`src/rtl/alu_pkg.sv`:
```
// Shared opcode encodings, flag bit positions and the shift-amount width helper
// used by the ALU core and the pipeline wrapper.
package alu_pkg;

  localparam logic [2:0] OP_ADD = 3'b000;
  localparam logic [2:0] OP_SUB = 3'b001;
  localparam logic [2:0] OP_AND = 3'b010;
  localparam logic [2:0] OP_OR  = 3'b011;
  localparam logic [2:0] OP_XOR = 3'b100;
  localparam logic [2:0] OP_SHL = 3'b101;
  localparam logic [2:0] OP_SHR = 3'b110;
  localparam logic [2:0] OP_SRA = 3'b111;

  localparam int FLAG_C = 0;
  localparam int FLAG_Z = 1;
  localparam int FLAG_O = 2;
  localparam int FLAG_N = 3;
  localparam int NFLAGS = 4;

  function automatic int shw(input int width);
    return $clog2(width);
  endfunction

endpackage

```
`src/rtl/alu_core.sv`:
```
// Combinational ALU: eight operations with carry/zero/overflow/negative flags.
// Add/sub and shifts are computed one bit wider so carry and shift-out fall out directly.
module alu_core
  import alu_pkg::*;
#(
  parameter int WIDTH = 16
) (
  input  logic [WIDTH-1:0]  i_a,
  input  logic [WIDTH-1:0]  i_b,
  input  logic [2:0]        i_sel,
  output logic [WIDTH-1:0]  o_res,
  output logic [NFLAGS-1:0] o_flags
);

  localparam int SHW = shw(WIDTH);
  localparam int MSB = WIDTH - 1;

  logic [SHW-1:0]   w_s;
  logic [WIDTH:0]   w_sum;
  logic [WIDTH:0]   w_diff;
  logic [WIDTH:0]   w_shl;
  logic [WIDTH:0]   w_shr;
  logic [WIDTH:0]   w_sra;
  logic [WIDTH-1:0] w_res;
  logic             w_c;
  logic             w_o;

  assign w_s    = i_b[SHW-1:0];
  assign w_sum  = {1'b0, i_a} + {1'b0, i_b};
  assign w_diff = {1'b0, i_a} - {1'b0, i_b};
  // Left shift spills the last shifted-out bit into bit WIDTH; right shifts into bit 0.
  assign w_shl  = {1'b0, i_a} << w_s;
  assign w_shr  = {i_a, 1'b0} >> w_s;
  assign w_sra  = $unsigned($signed({i_a, 1'b0}) >>> w_s);

  always_comb begin
    w_res = '0;
    w_c   = 1'b0;
    w_o   = 1'b0;
    case (i_sel)
      OP_ADD: begin
        w_res = w_sum[WIDTH-1:0];
        w_c   = w_sum[WIDTH];
        w_o   = (i_a[MSB] == i_b[MSB]) && (w_sum[MSB] != i_a[MSB]);
      end
      OP_SUB: begin
        w_res = w_diff[WIDTH-1:0];
        w_c   = w_diff[WIDTH];
        w_o   = (i_a[MSB] != i_b[MSB]) && (w_diff[MSB] != i_a[MSB]);
      end
      OP_AND: w_res = i_a & i_b;
      OP_OR:  w_res = i_a | i_b;
      OP_XOR: w_res = i_a ^ i_b;
      OP_SHL: begin
        w_res = w_shl[WIDTH-1:0];
        w_c   = w_shl[WIDTH];
      end
      OP_SHR: begin
        w_res = w_shr[WIDTH:1];
        w_c   = w_shr[0];
      end
      OP_SRA: begin
        w_res = w_sra[WIDTH:1];
        w_c   = w_sra[0];
      end
      default: ;
    endcase
  end

  assign o_res           = w_res;
  assign o_flags[FLAG_C] = w_c;
  assign o_flags[FLAG_Z] = (w_res == '0);
  assign o_flags[FLAG_O] = w_o;
  assign o_flags[FLAG_N] = w_res[MSB];

endmodule

```
`src/rtl/alu_pipe.sv`:
```
// Two-stage pipelined ALU: S1 holds operands, S2 holds result and flags.
// Back-pressure ripples combinationally from out_ready to in_ready; sticky_v accumulates overflow.
module alu_pipe
  import alu_pkg::*;
#(
  parameter int WIDTH  = 16,
  parameter bit STICKY = 1'b1
) (
  input  logic             clk,
  input  logic             rst_n,
  input  logic             in_valid,
  output logic             in_ready,
  input  logic [WIDTH-1:0] opA,
  input  logic [WIDTH-1:0] opB,
  input  logic [2:0]       sel,
  output logic             out_valid,
  input  logic             out_ready,
  output logic [WIDTH-1:0] res,
  output logic             flag_c,
  output logic             flag_z,
  output logic             flag_o,
  output logic             flag_n,
  output logic             sticky_v,
  input  logic             clr_sticky
);

  logic             r_s1_valid;
  logic [WIDTH-1:0] r_s1_a;
  logic [WIDTH-1:0] r_s1_b;
  logic [2:0]       r_s1_sel;

  logic              r_s2_valid;
  logic [WIDTH-1:0]  r_res;
  logic [NFLAGS-1:0] r_flags;

  logic [WIDTH-1:0]  w_core_res;
  logic [NFLAGS-1:0] w_core_flags;
  logic              w_s1_adv;
  logic              w_s2_adv;
  logic              w_out_xfer;

  // Handshake: a beat moves when valid && ready on the same rising edge. A stage
  // may load whenever it is empty or its contents leave on that edge; once valid,
  // a stage's payload holds until it transfers.
  assign w_s2_adv   = !r_s2_valid || out_ready;
  assign w_s1_adv   = !r_s1_valid || w_s2_adv;
  assign in_ready   = w_s1_adv;
  assign w_out_xfer = r_s2_valid && out_ready;

  always_ff @(posedge clk or negedge rst_n) begin
    if (!rst_n) begin
      r_s1_valid <= 1'b0;
    end else if (w_s1_adv) begin
      r_s1_valid <= in_valid;
    end
  end

  // Operand payload carries no reset: it is only consumed alongside r_s1_valid.
  always_ff @(posedge clk) begin
    if (w_s1_adv && in_valid) begin
      r_s1_a   <= opA;
      r_s1_b   <= opB;
      r_s1_sel <= sel;
    end
  end

  alu_core #(
    .WIDTH(WIDTH)
  ) u_core (
    .i_a    (r_s1_a),
    .i_b    (r_s1_b),
    .i_sel  (r_s1_sel),
    .o_res  (w_core_res),
    .o_flags(w_core_flags)
  );

  always_ff @(posedge clk or negedge rst_n) begin
    if (!rst_n) begin
      r_s2_valid <= 1'b0;
      r_res      <= '0;
      r_flags    <= '0;
    end else if (w_s2_adv) begin
      r_s2_valid <= r_s1_valid;
      if (r_s1_valid) begin
        r_res   <= w_core_res;
        r_flags <= w_core_flags;
      end
    end
  end

  generate
    if (STICKY) begin : g_sticky
      logic r_sticky;
      // Setting on a delivered overflow takes priority over a same-cycle clear.
      always_ff @(posedge clk or negedge rst_n) begin
        if (!rst_n) begin
          r_sticky <= 1'b0;
        end else if (w_out_xfer && r_flags[FLAG_O]) begin
          r_sticky <= 1'b1;
        end else if (clr_sticky) begin
          r_sticky <= 1'b0;
        end
      end
      assign sticky_v = r_sticky;
    end else begin : g_no_sticky
      assign sticky_v = 1'b0;
    end
  endgenerate

  assign out_valid = r_s2_valid;
  assign res       = r_res;
  assign flag_c    = r_flags[FLAG_C];
  assign flag_z    = r_flags[FLAG_Z];
  assign flag_o    = r_flags[FLAG_O];
  assign flag_n    = r_flags[FLAG_N];

endmodule

```
`config.mk`:
```
export PLATFORM = ihp-sg13g2
export DESIGN_NAME = alu_pipe
export DESIGN_NICKNAME = d
export VERILOG_FILES = /design/src/rtl/alu_pkg.sv /design/src/rtl/alu_core.sv /design/src/rtl/alu_pipe.sv
export SDC_FILE = /design/constraint.sdc
export NUM_CORES = 1
export LEC_CHECK = 0
export BUFFER_PORTS_ARGS = -buffer_cell sg13g2_buf_1
export CAP_MARGIN = 15
export CELL_PAD_IN_SITES_DETAIL_PLACEMENT = 1
export CELL_PAD_IN_SITES_GLOBAL_PLACEMENT = 2
export CORE_MARGIN = 24
export CORE_UTILIZATION = 40
export CTS_CLUSTER_DIAMETER = 200
export DETAILED_ROUTE_END_ITERATION = 10
export GPL_TIMING_DRIVEN = 0
export PLACE_DENSITY_LB_ADDON = 0.1
export SYNTH_ARGS = -nofsm -noshare
export SYNTH_HDL_FRONTEND = slang
export SYNTH_SLANG_ARGS = --single-unit
```
`constraint.sdc`:
```
create_clock -name clk -period 2.2 [get_ports clk]
set_input_delay 0.44 -clock clk [delete_from_list [all_inputs] [get_ports clk]]
set_output_delay 0.44 -clock clk [all_outputs]
set_load 0.02 [all_outputs]
```
-- After elaboration in Yosys (flattened, before gate mapping)
Index checks and enable logic that the tools add are counted.
- bits in read-only memories: 0
- flip-flop bits (word level): 58
- input bits: 40
- output and inout port bits: 23
- memories: 0
- bits in latches: 0
- logic and storage cells: 45
- bits in writable memories: 0
- equality and inequality tests: 11
- reductions and logical operators: 13
- $lt $le $gt $ge: 0
- shifts and indexed selects: 3
- div/mod/pow operators: 0
- $mul: 0
- bitwise gates (word level): 3
- add/subtract/negate cells: 2
- muxes and demuxes: 5
- operators by type and width (operator ; number):
    $pmux 16 s8 ; 1
    $add 16x16->17 ; 1
    $shl 16x4->17 ; 1
    $shr 17x4->17 ; 1
    $sshr 17x4->17 ; 1
    $sub 16x16->17 ; 1
    $and 16x16->16 ; 1
    $logic_not 16->1 ; 1
    $or 16x16->16 ; 1
    $xor 16x16->16 ; 1
    $eq 3x3->1 const B ; 4
    $eq 3x2->1 const B ; 2
    $logic_and 1x1->1 ; 5
    $pmux 1 s5 ; 1
    $eq 3x1->1 const B ; 1
    $logic_not 3->1 ; 1
    $ne 1x1->1 ; 3
    $logic_not 1->1 ; 2
    $logic_or 1x1->1 ; 2
    $mux 1 ; 2
    $pmux 1 s2 ; 1
    $reduce_and 2->1 ; 1
    $reduce_bool 2->1 ; 1
    $eq 1x1->1 ; 1

-- Logic depth before layout (Yosys ltp)
- depth in word-level cells: 4
- gate-level depth with buffers: 14
- mapped depth without buffers: 10

-- By module
A second synthesis with hierarchy kept.
- cell total of the unflattened synthesis: 858
- area, all modules: 12033.9 um^2
- modules (own cells, without submodules) (module ; times used ; cells an instance ; area each (um^2) ; seq. area each (um^2)):
    alu_core ; 1 ; 729 ; 7918.8 ; 0.0
    alu_pipe ; 1 ; 129 ; 4115.1 ; 2841.4

-- Worst setup path before layout
No wires, ideal clock.
- path type: reg-to-reg
- start point: register r_s1_b[0]
- end point: register r_flags[1]
- clock period less this slack: 1.904 ns
- data required time: 2.071 ns
- library setup time: 0.129 ns
- data arrival time: 1.775 ns
- setup slack: 0.296 ns
- path buffers: 3
- stages on the path, launching flop included: 13
- cell sequence: dfrbpq_1 -> buf_8 -> buf_4 -> buf_2 -> mux2_1 -> mux2_1 -> mux2_1 -> mux2_1 -> a221oi_1 -> nand4_1 -> nor4_2 -> nand4_1 -> o21ai_1
- word-level cells in the longest chain between the ends: 3
- elaborated cells on any way between the ends: 10
- classes of those cells: add/sub: 2; shift: 3; mux: 1; bitwise: 3; reduce/logical: 1
- RTL lines (element ; line ; source):
    start, declared ; alu_pipe.sv:29 ; logic [WIDTH-1:0] r_s1_b;
    start signal, assigned ; alu_pipe.sv:62 ; r_s1_b <= opB;
    $sub 16x16->17 (tied with other cells) ; alu_core.sv:30 ; assign w_diff = {1'b0, i_a} - {1'b0, i_b};
    $pmux 16 s8 * ; alu_core.sv:40 ; case (i_sel)
    $logic_not 16->1 * ; alu_core.sv:72 ; assign o_flags[FLAG_Z] = (w_res == '0);
    end signal, assigned ; alu_pipe.sv:86 ; r_flags <= w_core_flags;
    end, declared ; alu_pipe.sv:34 ; logic [NFLAGS-1:0] r_flags;
Every way passes the cells marked *; elsewhere a longest branch is shown, timed or not.
A chain may end at the register's enable or synchronous reset.

-- Final worst setup path
- start point: register r_s1_a[15]
- end point: register r_res[1], in the netlist res[1]
- word-level cells in the longest chain between the ends: 2
- elaborated cells on any way between the ends: 4
- classes of those cells: shift: 3; mux: 1
- RTL lines (element ; line ; source):
    start, declared ; alu_pipe.sv:28 ; logic [WIDTH-1:0] r_s1_a;
    start signal, assigned ; alu_pipe.sv:61 ; r_s1_a <= opA;
    $sshr 17x4->17 (tied with other cells) ; alu_core.sv:34 ; assign w_sra = $unsigned($signed({i_a, 1'b0}) >>> w_s);
    $pmux 16 s8 * ; alu_core.sv:40 ;
    end signal, assigned ; alu_pipe.sv:85 ; r_res <= w_core_res;
    end, declared ; alu_pipe.sv:33 ; logic [WIDTH-1:0] r_res;
Marks and branches as above.

==> flow_summary.ini <==
[cells_and_area]
final_nets = 1186
drive_gt1_share_pct = 13.0
num_antenna_cells = 0
area_growth_pct = 24.2
fill_cells = 2154

[drt]
drtIter0Drc = 794
dr.pass1.iters = 7
wl_mm = 44.5
post_drt_wl_per_cell_um = 38.6
drc = 0
wl_metal4_mm = 3.63
dr_wl_metal3_mm = 19.9
ant_nets = 0
metal2_length_mm = 20.9
num_vias = 8155
vias_per_cell = 7.09

[placed_design]
port_buffers = 62
dpl.hpwl_mm = 34.8
dp_slack_ps = -928
routabilityCongestion = 0.538

[logic_synthesis]
synth_area_leader_cell = dfrbpq_1
syn-cell-area_um2 = 12300
synth.area.top_cells = dfrbpq_1, mux2_1, mux4_1
yosysSeqAreaShare_pct = 22.8
ys_top_cells_by_count = o21ai_1, mux2_1, nor2_1
syn_inst = 907
netlist-cell-type-count = 37
synth_top_area_share_pct = 22.8
synth-seq-cells = 57
synth_ff_type = dfrbpq_1
syn_area_per_cell_um2 = 13.5
synth.most_common_cell = o21ai_1
yosysWarnings = 1

[power_and_ir_drop]
power_leakage_nw = 884
vdd_drop_max_mv = 6.89
p_total_w = 0.00646
p_per_area_nw_per_um2 = 424

[status]
violations = fanout limit, setup timing
outcome = finished with violations

[timing]
finalMaxSlewViolations = 0
setup_violations = 3
fmax_ghz = 0.412
fin_ws_ps = -227
slew_headroom_pct = 79.1
period_share_pct = 110
finalCriticalPeriod_ps = 2430
clock_skew_ps = 25.8
rsz0062_at_grt = yes
fin_tns_setup_ps = -423
worstMarginPinSlew_ps = 524
drv_fanout = 1
finalHoldViolCount = 0

[critical_path]
endpoint = res[1]
reg2regPathDepth = 18
crit_buf_inv = 12
r2r-start = r_s1_a[15]
cp-end-kind = flop
cp_cell_sequence = buf_1 -> buf_1 -> nor2b_1 -> a22oi_1 -> a221oi_1 -> a221oi_1 -> o21ai_1 -> buf_1 -> buf_1 -> buf_1 -> buf_1 -> buf_1 -> buf_1 -> buf_1 -> buf_1 -> buf_1 -> buf_1 -> mux2_1
crit_family = buffers and inverters
rr_endpoint = res[1]
slowest_stage = a221oi_1
worst_path_most_repeated_cell = buf_1
worst-path-stages = 18
max_stage_delay_ps = 290
worstPathRequired_ps = 2390
crit_fanout = 8
path_class = flop to flop
cp.arrival_ps = 2610
rrSetupSlack_ps = -230
start_kind = flop
crit_start = r_s1_a[15]

[clocking]
clockRootBuffer = buf_8
cts-buffers-inserted = 17
path_clk_slew_ps = 30
clk_latency_ps = 320
tritoncts = done
cts_num_sinks = 57
h-tree-depth = 4
clockBufferDepth = 2

[grt]
grt_pass1_wl_mm = 63.8
grt_start_max_net_pins = 17
overflow = 0
grt_pass1_vias = 8166
grt_usage_pct = 11.9
antenna_found_initial = 0

[floorplanning]
num_tap_cells = 0
die_y_um = 223
fp-row-count = 45
start_util_pct = 41.2
core_um2 = 29700
dieWidth_um = 223
ios = 63
die-area_um2 = 49800

[min_path]
hp-class = flop to flop

[run]
cap_violations = 0
==> per-stage QoR <==
step	util (%)	area (um2)	hold slack, ps	cells
2_1_floorplan	-	12500	283	941
3_3_place_gp	43.6	13000	272	1003
3_5_place_dp	45.5	13500	276	1081
4_1_cts	50.2	14900	262	1143
5_1_grt	51.2	15200	255	1151
6_report	51.2	15200	279	1151
==> worst min path at each step <==
stage	start	to	slack [ps]	cells after the start
2_1_floorplan	r_s1_valid	out_valid	280	1
3_3_place_gp	res[6]	res[6]	270	2
3_5_place_dp	res[14]	res[14]	280	2
4_1_cts	clr_sticky	sticky_v	260	2
5_1_grt	opB[13]	r_s1_b[13]	250	2
6_report	r_flags[1]	r_flags[1]	280	2
==> cell type report <==
type	count	area, um2	area share (%)
multi-input combinational	706	8400	55.2
sequential	57	2800	18.4
timing repair buffer	192	1800	11.8
buffer	104	992	6.52
clock buffer	17	749	4.92
tie	35	254	1.67
inverter	33	183	1.20
clock inverter	7	38.1	0.250
==> layout by cell type, fill, tap and decap left out, types with 4 or more instances in the layout <==
cell      instances
a21o_1           22
a21oi_1          57
a221oi_1         38
a22oi_1          18
and2_1           24
and3_1           11
buf_1           206
buf_16           21
buf_2            53
buf_4            18
buf_8            15
dfrbpq_1         53
dfrbpq_2          4
inv_1            38
mux2_1           74
mux4_1           23
nand2_1          63
nand2b_1         26
nand2b_2          5
nand3_1          22
nand3b_1          5
nand4_1          12
nor2_1           69
nor2b_1          28
nor3_1           34
nor3_2            4
nor4_1            8
nor4_2           15
o21ai_1          91
or2_1             6
or3_1             9
or4_1             7
tiehi            35
xnor2_1           8
xor2_1           11
==> worst register-to-register path: stages (launching register included) <==
cell and delay [ps]:
dfrbpq_1 170, buf_1 100, buf_1 240, nor2b_1 270, a22oi_1 150, a221oi_1 290, a221oi_1 140, o21ai_1 120
buf_1 110, buf_1 70, buf_1 70, buf_1 60, buf_1 70, buf_1 70, buf_1 70, buf_1 70
buf_1 60, buf_1 90, mux2_1 100
==> metal layers <==
| layer | vias up | GRT usage, % | share of wire [%] |
|---|---|---|---|
| Metal1 | 3769 | - | - |
| Metal2 | 3952 | 28.3 | 47 |
| Metal3 | 426 | 19.0 | 45 |
| Metal4 | 8 | 1.23 | 8.2 |
| Metal5 | - | 0 | 0.074 |
==> power breakdown <==
part           switching (W)  internal (W)
Sequential         0.0000697       0.00169
Clock               0.000483       0.00110
Combinational        0.00181       0.00131
==> registers in the layout, summed over array words and instances, names as in the netlist <==
| name | cells |
|---|---|
| r_s1_a | 16 |
| r_s1_b | 16 |
| res | 16 |
| r_flags | 3 |
| r_s1_sel | 3 |
| out_valid | 1 |
| r_s1_valid | 1 |
| sticky_v | 1 |
==> what timing repair did <==
item                       4_1_cts  5_1_grt
gates resized for setup         63       43
setup buffers                   40       14
setup endpoints to repair       18       13
pin swaps                       34       23
hold buffers                     0        0
==> cells by family after synthesis <==
family          share of synthesized area [%]
flops                                    22.8
xor+xnor                                 2.25
other cells                            0.0592
compound gates                           19.9
simple gates                             27.1
buf+inv                                  9.86
mux                                      18.1
No activity file was read; power rests on OpenSTA's default activity.
